===== config.mk =====
export PLATFORM = ihp-sg13g2
export DESIGN_NAME = motor_pwm
export DESIGN_NICKNAME = d
export VERILOG_FILES = /design/src/rtl/motor_pkg.sv /design/src/rtl/motor_pwm.sv
export SDC_FILE = /design/constraint.sdc
export NUM_CORES = 1
export LEC_CHECK = 0
export ABC_AREA = 1
export BUFFER_PORTS_ARGS = -buffer_cell sg13g2_buf_2
export CAP_MARGIN = 20
export CORE_ASPECT_RATIO = 1.75
export CORE_MARGIN = 24
export CORE_UTILIZATION = 50
export CTS_BUF_LIST = sg13g2_buf_4
export DETAILED_ROUTE_END_ITERATION = 10
export PLACE_DENSITY = 0.71
export SYNTH_ARGS = -nofsm -noshare
export SYNTH_HDL_FRONTEND = slang
export SYNTH_SLANG_ARGS = --single-unit

===== constraint.sdc =====
create_clock -name clk_in -period 2.11 [get_ports clk_in]
set_input_delay 0.211 -clock clk_in [delete_from_list [all_inputs] [get_ports clk_in]]
set_output_delay 0.211 -clock clk_in [all_outputs]
set_load 0.03 [all_outputs]

===== src/rtl/motor_pkg.sv =====
// Shared motor-control types and default timing constants.
package motor_pkg;

  typedef enum logic [1:0] {
    IDLE = 2'd0,
    RUN  = 2'd1,
    DEAD = 2'd2
  } motor_state_t;

  localparam int DEF_PERIOD   = 100;
  localparam int DEF_DEADTIME = 4;

endpackage


===== src/rtl/motor_pwm.sv =====
// Single-channel motor PWM with shadowed duty/direction commands applied at
// period boundaries and a forced-low dead time on direction reversal.
module motor_pwm
  import motor_pkg::*;
#(
  parameter int PERIOD   = DEF_PERIOD,
  parameter int DEADTIME = DEF_DEADTIME
) (
  input  logic                          clk_in,
  input  logic                          reset_n_in,
  input  logic                          tick_in,
  input  logic                          enable_in,
  input  logic [$clog2(PERIOD+1)-1:0]   duty_in,
  input  logic                          dir_in,
  input  logic                          cmd_valid_in,
  output logic                          cmd_ready_out,
  output logic                          pwm_out,
  output logic                          dir_out,
  output logic                          period_start_out
);

  localparam int DW = $clog2(PERIOD + 1);
  localparam logic [DW-1:0] DUTY_MAX  = DW'(PERIOD);
  localparam logic [DW-1:0] CNT_LAST  = DW'(PERIOD - 1);
  localparam logic [7:0]    DEAD_LAST = 8'(DEADTIME - 1);

  motor_state_t   state_reg;
  logic [DW-1:0]  cnt_reg;
  logic [DW-1:0]  duty_active_reg;
  logic [DW-1:0]  shadow_duty_reg;
  logic           shadow_dir_reg;
  logic           pending_reg;
  logic [7:0]     dead_cnt_reg;
  logic [DW-1:0]  duty_clamped;

  assign duty_clamped  = (duty_in > DUTY_MAX) ? DUTY_MAX : duty_in;
  assign cmd_ready_out = !pending_reg;

  always_ff @(posedge clk_in) begin
    if (!reset_n_in) begin
      state_reg        <= IDLE;
      cnt_reg          <= '0;
      duty_active_reg  <= '0;
      shadow_duty_reg  <= '0;
      shadow_dir_reg   <= 1'b0;
      pending_reg      <= 1'b0;
      dead_cnt_reg     <= '0;
      pwm_out          <= 1'b0;
      dir_out          <= 1'b0;
      period_start_out <= 1'b0;
    end else begin
      period_start_out <= 1'b0;

      // Capture and apply never collide: capture needs pending clear, apply needs it set.
      if (cmd_valid_in && !pending_reg) begin
        shadow_duty_reg <= duty_clamped;
        shadow_dir_reg  <= dir_in;
        pending_reg     <= 1'b1;
      end

      if (!enable_in) begin
        state_reg    <= IDLE;
        cnt_reg      <= '0;
        dead_cnt_reg <= '0;
        pwm_out      <= 1'b0;
      end else begin
        case (state_reg)
          IDLE: begin
            if (pending_reg) begin
              dir_out         <= shadow_dir_reg;
              duty_active_reg <= shadow_duty_reg;
              pending_reg     <= 1'b0;
            end
            state_reg        <= RUN;
            cnt_reg          <= '0;
            pwm_out          <= 1'b0;
            period_start_out <= 1'b1;
          end

          RUN: begin
            pwm_out <= (cnt_reg < duty_active_reg);
            if (tick_in) begin
              if (cnt_reg == CNT_LAST) begin
                cnt_reg <= '0;
                if (pending_reg && (shadow_dir_reg != dir_out)) begin
                  state_reg    <= DEAD;
                  dead_cnt_reg <= '0;
                end else begin
                  if (pending_reg) begin
                    duty_active_reg <= shadow_duty_reg;
                    pending_reg     <= 1'b0;
                  end
                  period_start_out <= 1'b1;
                end
              end else begin
                cnt_reg <= cnt_reg + 1'b1;
              end
            end
          end

          DEAD: begin
            pwm_out <= 1'b0;
            if (tick_in) begin
              if (dead_cnt_reg == DEAD_LAST) begin
                dir_out          <= shadow_dir_reg;
                duty_active_reg  <= shadow_duty_reg;
                pending_reg      <= 1'b0;
                state_reg        <= RUN;
                cnt_reg          <= '0;
                dead_cnt_reg     <= '0;
                period_start_out <= 1'b1;
              end else begin
                dead_cnt_reg <= dead_cnt_reg + 8'd1;
              end
            end
          end

          default: begin
            state_reg <= IDLE;
            pwm_out   <= 1'b0;
          end
        endcase
      end
    end
  end

endmodule


==> results of run 1 <==
## per-layer routing
metal | up-vias | GRT usage, %
Metal1 | 1026 | -
Metal2 | 816 | 16.91
Metal3 | 60 | 6.285
Metal4 | 0 | 0.5848
Metal5 | - | 0
## layout make-up
class                   count  area [um^2]
fillers                   439         3137
multi-input cells         202         1791
flip-flops and latches     36         1764
tie cells                  36        261.3
inverters                  35        210.5
repair buffers             23        196.0
clock buffers               9        130.6
clock inverters             4        21.77
## final timing paths
check	to	start	cells past startpoint	slack, ns
worst max-delay path	dead_cnt_reg[5]$_SDFFE_PN0P_	cnt_reg[1]$_SDFFE_PN0P_	11	0.78
worst min-delay path	shadow_duty_reg[0]$_SDFFE_PN0P_	duty_in[0]	3	0.17
worst max register to register	dead_cnt_reg[5]$_SDFFE_PN0P_	cnt_reg[1]$_SDFFE_PN0P_	11	0.78
worst min register to register	dead_cnt_reg[7]$_SDFFE_PN0P_	dead_cnt_reg[7]$_SDFFE_PN0P_	2	0.31
## where the power goes
group	switching [uW]	internal, uW
registers	10.3	952
clock network	162	162
logic	72.6	38.6
## cell usage after synthesis
cell type,n
a22oi_1,4
nor2_1,46
o21ai_1,12
tiehi,1
dfrbpq_1,36
buf_2,1
inv_2,2
a21o_1,1
buf_1,3
nand3_1,7
nor3_2,4
nand4_1,8
xnor2_1,2
nor2b_1,3
xor2_1,1
a21oi_1,29
nand2b_2,1
inv_1,30
a221oi_1,1
nand2b_1,4
buf_4,1
nand2_2,12
nand2_1,48
buf_8,2
inv_4,3
nor2b_2,5
nor3_1,10
nor2_2,4
## cell families (layout without fill, tap and decap cells)
| logic type | Yosys count | in the layout | share of synthesized area, % |
|---|---|---|---|
| DFF | 36 | 36 | 45.64 |
| and+or+nand+nor | 152 | 152 | 33.76 |
| xor gates and xnor gates | 3 | 3 | 1.127 |
| AOI/OAI and AO/OA | 47 | 47 | 11.45 |
| other | 1 | 36 | 0.1878 |
| buffers and inverters | 42 | 71 | 7.841 |
## stage by stage
step	worst slack (ns)	area, um^2	util [%]	hold slack (ns)
CTS	0.7862	4375	58.24	0.1527
detailed placement	0.8082	4222	56.21	0.2934
finish	0.7828	4375	58.24	0.1690
global route	0.6574	4375	58.24	0.1532
floorplan	1.047	4119	-	0.2692
global placement	0.8297	4222	56.21	0.2926
## worst reg2reg max path, delay by kind of cell, from the launching register on
| kind | cells | stage delay, ns |
|---|---|---|
| buf+inv | 3 | 0.32 |
| flops | 1 | 0.23 |
| simple gates | 8 | 0.65 |
==> impl_metrics.env, run 1 <==
export IMPL_setup_viol=0
export IMPL_finalCriticalPeriod_ns=1.327
export IMPL_cp_required_ns=2.22
export IMPL_dp_hpwl_mm=5.215
export IMPL_synth_area_mm2=0.003865
export IMPL_root_buffer="buf_4"
export IMPL_io_buffers=16
export IMPL_overflow=0
export IMPL_drive_above_1_share_pct=16.23
export IMPL_numCtsBuffers=9
export IMPL_final_common_cell="nand2_1"
export IMPL_cpPeakStageDelay_ns=0.23
export IMPL_stdcell_count=345
export IMPL_critPathSlowestCell="dfrbpq_1"
export IMPL_clk_latency_ns=0.23
export IMPL_yosysWarnings=1
export IMPL_grt_pass1_vias=1849
export IMPL_rows=30
export IMPL_period_share_pct=62.90
export IMPL_skew_ns=0.003977
export IMPL_largest_reg_flops=8
export IMPL_drv_fanout=0
export IMPL_ant_nets=0
export IMPL_finalHoldViolCount=0
export IMPL_ys_seq_area_share_pct=45.64
export IMPL_routed_wl_metal3_mm=2.228
export IMPL_grt_max_degree=9
export IMPL_hold_class="input pin to flop"
export IMPL_grt_pass1_wl_mm=11.18
export IMPL_critPathBufInv=3
export IMPL_num_io_pins=17
export IMPL_power_density_mw_per_mm2=319.5
export IMPL_tns_ns=0
export IMPL_synth_area_per_cell_um2=13.75
export IMPL_area_delta_synth_final_pct=13.19
export IMPL_p_leak_uw=0.2071
export IMPL_via_per_inst=5.513
export IMPL_path_max_fanout=6
export IMPL_tightest_slew_ns=0.2610
export IMPL_synth_top_cell_by_area="dfrbpq_1"
export IMPL_critical_path_class="flop to flop"
export IMPL_yosysUniqueCellTypes=28
export IMPL_finalPower_uw=1398
export IMPL_top_layer="Metal4"
export IMPL_drc_errors=0
export IMPL_cts_path_max_buffers=2
export IMPL_drv_cap=0
export IMPL_syn_inst=281
export IMPL_worst_ep_arrival_time_ns=1.44
export IMPL_critical_path_top_delay_family="simple AND/OR/NAND/NOR gates"
export IMPL_status="completed"
export IMPL_irDropWorstVdd_mv=4.013
export IMPL_wl_per_cell_um=19.27
export IMPL_rsz0062_at_grt="false"
export IMPL_cp_end_kind="flop"
export IMPL_slew_viol_final=0
export IMPL_worstSetupStartpointType="flop"
export IMPL_wl_metal2_mm=3.962
export IMPL_die_width_um=114.5
export IMPL_cts_setup_buffers=0
export IMPL_grt_util_all_layers_pct=5.619
export IMPL_tap_cells=0
export IMPL_crit_chain="nand2_2, nor2_2, nand2_2, nand2_2, inv_2, nor2_2, buf_1, inv_1, nor2_1, nor2_1, nor2_1"
export IMPL_ys_ff_latch=36
export IMPL_clk_pin_slew_worst_paths_ns=0.04
export IMPL_cts_sinks=36
export IMPL_num_vias=1902
export IMPL_cts_tree="done"
export IMPL_hold_buffers=0
export IMPL_die_area_mm2=0.01881
export IMPL_final_cell_mix="nand2_1 (48), nor2_1 (46), dfrbpq_1 (36), tiehi (36), inv_1 (34)"
export IMPL_drt_total_wl_mm=6.648
export IMPL_diodes=0
export IMPL_place_gp_congestion=0.4689
export IMPL_antenna_found_initial=0
export IMPL_htreeDepth=3
export IMPL_cts_resized_gates=0
export IMPL_relSlewSlack_pct=89.59
export IMPL_yosys_area_top_type_share_pct=45.64
export IMPL_dpl_cell_count=332
export IMPL_fmax_mhz=753.5
export IMPL_wl_metal4_um=457
export IMPL_final_net_count=356
export IMPL_start_util_pct=51.45
export IMPL_die_height_um=164.3
export IMPL_firstDrtPassIters=4
export IMPL_fp_coreArea_mm2=0.007512
export IMPL_first_iter_violations=206
export IMPL_synthTopCellsByArea="dfrbpq_1 (46%), nand2_1 (9.0%), nor2_1 (8.6%), a21oi_1 (6.8%), inv_1 (4.2%)"
Note: power is estimated with default switching activity, not from simulation.
==> run 2, diff against run 1 <==
Settings changed: PLACE_DENSITY 0.71 to 0.74.
Clock period 2.11 ns to 1.1 ns, I/O delays scaled along.
==> impl_metrics.env, run 2 (synthesized netlist as in run 1, its figures left out) <==
export IMPL_status="finished, violations left"
export IMPL_violations="setup timing"
export IMPL_cts_sinks=36
export IMPL_power_frac_seq_pct=68.0
export IMPL_fp_coreArea_mm2=0.007512
export IMPL_drt_total_wl_mm=7.230
export IMPL_skew_ns=0.005660
export IMPL_cts_path_max_buffers=2
export IMPL_die_area_mm2=0.01881
export IMPL_firstDrtPassIters=4
export IMPL_place_gp_congestion=0.4785
export IMPL_p_int_uw=2242
export IMPL_drv_fanout=0
export IMPL_clk_pin_slew_worst_paths_ns=0.04
export IMPL_worst_ep_arrival_time_ns=1.22
export IMPL_clock_power_share_pct=22.6
export IMPL_grt_max_degree=9
export IMPL_drv_cap=0
export IMPL_hold_buffers=0
export IMPL_cts_tree="done"
export IMPL_start_util_pct=51.45
export IMPL_final_common_cell="buf_1"
export IMPL_final_net_count=406
export IMPL_finalHoldViolCount=0
export IMPL_fillCellCount=415
export IMPL_pwr_share_comb_pct=9.4
export IMPL_hold_class="input pin to flop"
export IMPL_setup_viol=8
export IMPL_finalPower_uw=2722
export IMPL_drc_errors=0
export IMPL_num_vias=2082
export IMPL_num_io_pins=17
export IMPL_grt_busiest_layer="Metal2"
export IMPL_final_cell_mix="buf_1 (48), nand2_1 (42), tiehi (36)"
export IMPL_via_per_inst=5.271
export IMPL_die_width_um=114.5
export IMPL_layout_setup_ws_ns=-0.01374
export IMPL_rsz0062_at_grt="true"
export IMPL_clk_latency_ns=0.23
export IMPL_area_delta_synth_final_pct=27.65
export IMPL_relSlewSlack_pct=91.38
export IMPL_p_leak_uw=0.1780
export IMPL_swShare_pct=17.61
export IMPL_antenna_found_initial=0
export IMPL_critical_path_class="flop to flop"
export IMPL_grtUsagemetal4_pct=0.1017
export IMPL_grt_util_all_layers_pct=5.697
export IMPL_r2r_setup_slack_ns=-0.01
export IMPL_htreeDepth=3
export IMPL_hold_depth=3
export IMPL_fmax_mhz=897.9
export IMPL_irDropWorstVdd_mv=9.213
export IMPL_diodes=0
export IMPL_tightest_slew_ns=0.2161
export IMPL_numCtsBuffers=9
export IMPL_io_buffers=16
export IMPL_largest_reg_flops=8
export IMPL_p_sw_uw=479.3
export IMPL_drive_above_1_share_pct=25.06
export IMPL_path_max_fanout=6
export IMPL_wl_per_cell_um=18.30
export IMPL_utilization_pct=65.68
export IMPL_period_share_pct=101.2
export IMPL_rows=30
export IMPL_worstSetupStartpointType="flop"
export IMPL_slew_viol_final=0
export IMPL_die_height_um=164.3
export IMPL_dp_hpwl_mm=5.532
export IMPL_overflow=0
export IMPL_finalCriticalPeriod_ns=1.114
export IMPL_grt_use_metal3_pct=6.818
export IMPL_root_buffer="buf_4"
export IMPL_dp_slack_ns=-0.002313
export IMPL_cp_end_kind="flop"
export IMPL_cp_required_ns=1.20
export IMPL_grt_pass1_vias=1985
export IMPL_reg2regPathDepth=10
export IMPL_globalRoutemetal2Util_pct=17.06
export IMPL_tap_cells=0
export IMPL_grt_pass1_wl_mm=11.63
export IMPL_first_iter_violations=173
export IMPL_ant_nets=0
export IMPL_power_density_mw_per_mm2=551.7
-- run 2: cell types whose count changed in the layout (fill, tap and decap cells not counted), sizes merged --
cell	before	now
buf	32	82
-- run 2: power by group through the flow --
| stage | combinational [uW] | clock [uW] | sequential (uW) |
|---|---|---|---|
| finish | 256 | 616 | 1850 |
| global route | 291 | 692 | 1850 |
| CTS | 231 | 639 | 1850 |
| detailed placement | 225 | 0 | 1870 |
| global placement | 222 | 0 | 1860 |
| floorplan | 153 | 0 | 1870 |
-- run 2: worst paths after layout --
check / startpoint / end
setup / recovery: state_reg[1]$_SDFFE_PN0P_ / cnt_reg[5]$_SDFFE_PN0P_
hold / removal: duty_in[1] / shadow_duty_reg[1]$_SDFFE_PN0P_
setup reg to reg: state_reg[1]$_SDFFE_PN0P_ / cnt_reg[5]$_SDFFE_PN0P_
hold reg to reg: duty_active_reg[1]$_SDFFE_PN0P_ / duty_active_reg[1]$_SDFFE_PN0P_
-- run 2: final cells by class --
class / instances / area (um^2) / share of cell area, %
timing repair buffer: 73 / 638.7 / 12.95
inverter: 35 / 219.5 / 4.450
sequential: 36 / 1778 / 36.04
clock inverter: 4 / 21.77 / 0.4413
clock buffer: 9 / 130.6 / 2.648
multi-input combinational: 202 / 1883 / 38.18
tie: 36 / 261.3 / 5.296
-- run 2: critical path, stage by stage, from the launching register on --
cell	delay [ns]
dfrbpq_2	0.21
inv_4	0.04
nor2_2	0.10
nor2b_2	0.16
buf_1	0.09
buf_1	0.08
nor3_2	0.04
buf_8	0.08
o21ai_1	0.05
nand2_1	0.07
nor2_1	0.06
-- run 2: metrics by stage --
step / hold slack (ns) / cell area [um^2] / setup TNS (ns) / cells
6_report: 0.06105 / 4933 / -0.06346 / 395
5_1_grt: 0.03653 / 4933 / -1.084 / 395
4_1_cts: 0.05418 / 4692 / 0 / 382
3_5_place_dp: 0.2925 / 4500 / -0.003957 / 367
3_3_place_gp: 0.2896 / 4500 / -0.005102 / 367
2_1_floorplan: 0.2151 / 4119 / 0 / 316
-- run 2: what timing repair did --
| action | 4_1_cts | 5_1_grt |
|---|---|---|
| resized for setup | 2 | 39 |
| endpoints found under the setup margin | 9 | 20 |
| pin swaps | 1 | 16 |
| gates cloned | 0 | 0 |
| setup buffers | 2 | 14 |
-- run 2: metal layers --
layer	vias up	routed length (um)	part of all wire [%]
Metal1	1130	-	-
Metal2	890	4425	61
Metal3	62	2413	33
Metal4	0	391	5.4
Metal5	-	0	0
==> run 3, diff against run 2 <==
Settings changed: PLACE_DENSITY 0.74 to 0.71, SKIP_LAST_GASP set to 1.
Clock period 1.1 ns to 1.45 ns, I/O delays scaled along.
==> impl_metrics.env, run 3 (synthesized netlist as in run 1, its figures left out) <==
export IMPL_tap_cells=0
export IMPL_io_buffers=16
export IMPL_irDropWorstVdd_mv=6.597
export IMPL_diodes=0
export IMPL_cp_required_ns=1.56
export IMPL_p_sw_uw=354.3
export IMPL_critPathSlowestCell="dfrbpq_1"
export IMPL_area_delta_synth_final_pct=13.47
export IMPL_grt_pass1_wl_mm=10.87
export IMPL_swShare_pct=17.43
export IMPL_first_iter_violations=146
export IMPL_via_per_inst=5.269
export IMPL_hold_buffers=0
export IMPL_pwr_share_comb_pct=8.0
export IMPL_rsz0062_at_grt="false"
export IMPL_tns_ns=0
export IMPL_worst_ep_arrival_time_ns=1.34
export IMPL_numCtsBuffers=9
export IMPL_critical_path_top_delay_family="simple AND/OR/NAND/NOR gates"
export IMPL_power_frac_seq_pct=68.9
export IMPL_grt_util_all_layers_pct=5.378
export IMPL_cp_end_kind="flop"
export IMPL_tightest_slew_ns=0.2112
export IMPL_critPathBufInv=2
export IMPL_drv_fanout=0
export IMPL_drc_errors=0
export IMPL_grt_max_degree=9
export IMPL_cts_setup_buffers=0
export IMPL_fmax_mhz=815.8
export IMPL_worstSetupStartpointType="flop"
export IMPL_drive_above_1_share_pct=16.76
export IMPL_p_leak_uw=0.2018
export IMPL_antenna_found_initial=0
export IMPL_critical_path_class="flop to flop"
export IMPL_whs_ns=0.09661
export IMPL_drt_total_wl_mm=6.716
export IMPL_fp_coreArea_mm2=0.007512
export IMPL_clk_latency_ns=0.23
export IMPL_p_int_uw=1678
export IMPL_slew_viol_final=0
export IMPL_htreeDepth=3
export IMPL_wl_per_cell_um=19.41
export IMPL_overflow=0
export IMPL_place_gp_congestion=0.4705
export IMPL_num_io_pins=17
export IMPL_die_width_um=114.5
export IMPL_cts_sinks=36
export IMPL_crit_chain="nor2_2, inv_4, nand2_1, nand2_2, nor2b_2, buf_1, nand4_1, nand2_1, nor2_1"
export IMPL_start_util_pct=51.45
export IMPL_path_max_fanout=8
export IMPL_skew_ns=0.003434
export IMPL_fillCellCount=460
export IMPL_die_height_um=164.3
export IMPL_cpPeakStageDelay_ns=0.27
export IMPL_clk_pin_slew_worst_paths_ns=0.04
export IMPL_final_common_cell="nand2_1"
export IMPL_drv_cap=0
export IMPL_relSlewSlack_pct=91.58
export IMPL_regArea_mm2=0.001764
export IMPL_grt_pass1_vias=1730
export IMPL_status="completed"
export IMPL_rows=30
export IMPL_period_share_pct=84.54
export IMPL_final_net_count=357
export IMPL_path_common_cell="nand2_1"
export IMPL_die_area_mm2=0.01881
export IMPL_finalCriticalPeriod_ns=1.226
export IMPL_cts_path_max_buffers=2
export IMPL_power_density_mw_per_mm2=463.4
export IMPL_firstDrtPassIters=4
export IMPL_multi_input_area_mm2=0.001791
export IMPL_num_vias=1823
export IMPL_cts_tree="done"
export IMPL_dp_hpwl_mm=5.454
export IMPL_largest_reg_flops=8
export IMPL_final_cell_mix="nand2_1 (48), nor2_1 (46), dfrbpq_1 (36), tiehi (36), inv_1 (34)"
export IMPL_root_buffer="buf_4"
export IMPL_ant_nets=0
export IMPL_setup_viol=0
export IMPL_finalHoldViolCount=0
export IMPL_hold_class="input pin to flop"
export IMPL_clock_power_share_pct=23.1
export IMPL_finalPower_uw=2032
## run 3: path summary, 6_finish.rpt
kind / start / end / slack [ns] / depth (start not counted)
worst max-delay path: state_reg[0]$_SDFFE_PN0P_ / duty_active_reg[6]$_SDFFE_PN0P_ / 0.22 / 9
worst min-delay path: duty_in[0] / shadow_duty_reg[0]$_SDFFE_PN0P_ / 0.1 / 3
worst max register to register: state_reg[0]$_SDFFE_PN0P_ / duty_active_reg[6]$_SDFFE_PN0P_ / 0.22 / 9
worst min register to register: dead_cnt_reg[2]$_SDFFE_PN0P_ / dead_cnt_reg[2]$_SDFFE_PN0P_ / 0.30 / 2
## run 3: through the flow
step / cells / area, um^2 / utilization (%) / worst slack (ns)
global placement: 333 / 4231 / 56.33 / 0.1838
global route: 346 / 4385 / 58.38 / 0.05323
detailed placement: 333 / 4231 / 56.33 / 0.1613
finish: 346 / 4385 / 58.38 / 0.2242
CTS: 346 / 4384 / 58.36 / 0.1371
floorplan: 316 / 4119 / - / 0.3875
## run 3: routing by layer
layer	vias to the layer above	GRT usage, %	wire [um]
Metal3	31	5.791	2087
Metal2	768	16.93	4472
Metal1	1022	-	-
Metal4	2	0.1017	154
Metal5	-	0	1
## run 3: power by group through the flow
stage          sequential (uW)  combinational [uW]  clock (uW)
6_report                  1400                 162         469
5_1_grt                   1400                 183         522
4_1_cts                   1400                 160         485
3_5_place_dp              1420                 159           0
3_3_place_gp              1420                 157           0
2_1_floorplan             1420                 116           0
## run 3: cell type report
class | count | share of cell area, %
Sequential cell | 36 | 40.22
Clock inverter | 4 | 0.4965
Timing Repair Buffer | 24 | 4.717
Clock buffer | 9 | 2.979
Inverter | 35 | 4.799
Multi-Input combinational cell | 202 | 40.84
Tie cell | 36 | 5.958
## run 3: worst register-to-register path: cells and delay by family (launching register included)
kind	cells	stage delay (ns)
buffers and inverters	2	0.23
flip-flops	1	0.27
AND/OR/NAND/NOR	7	0.62
## run 3: timing repair
item                       4_1_cts  5_1_grt
setup endpoints to repair        0        4
gates resized for setup          0        1
hold endpoints to repair         0        0
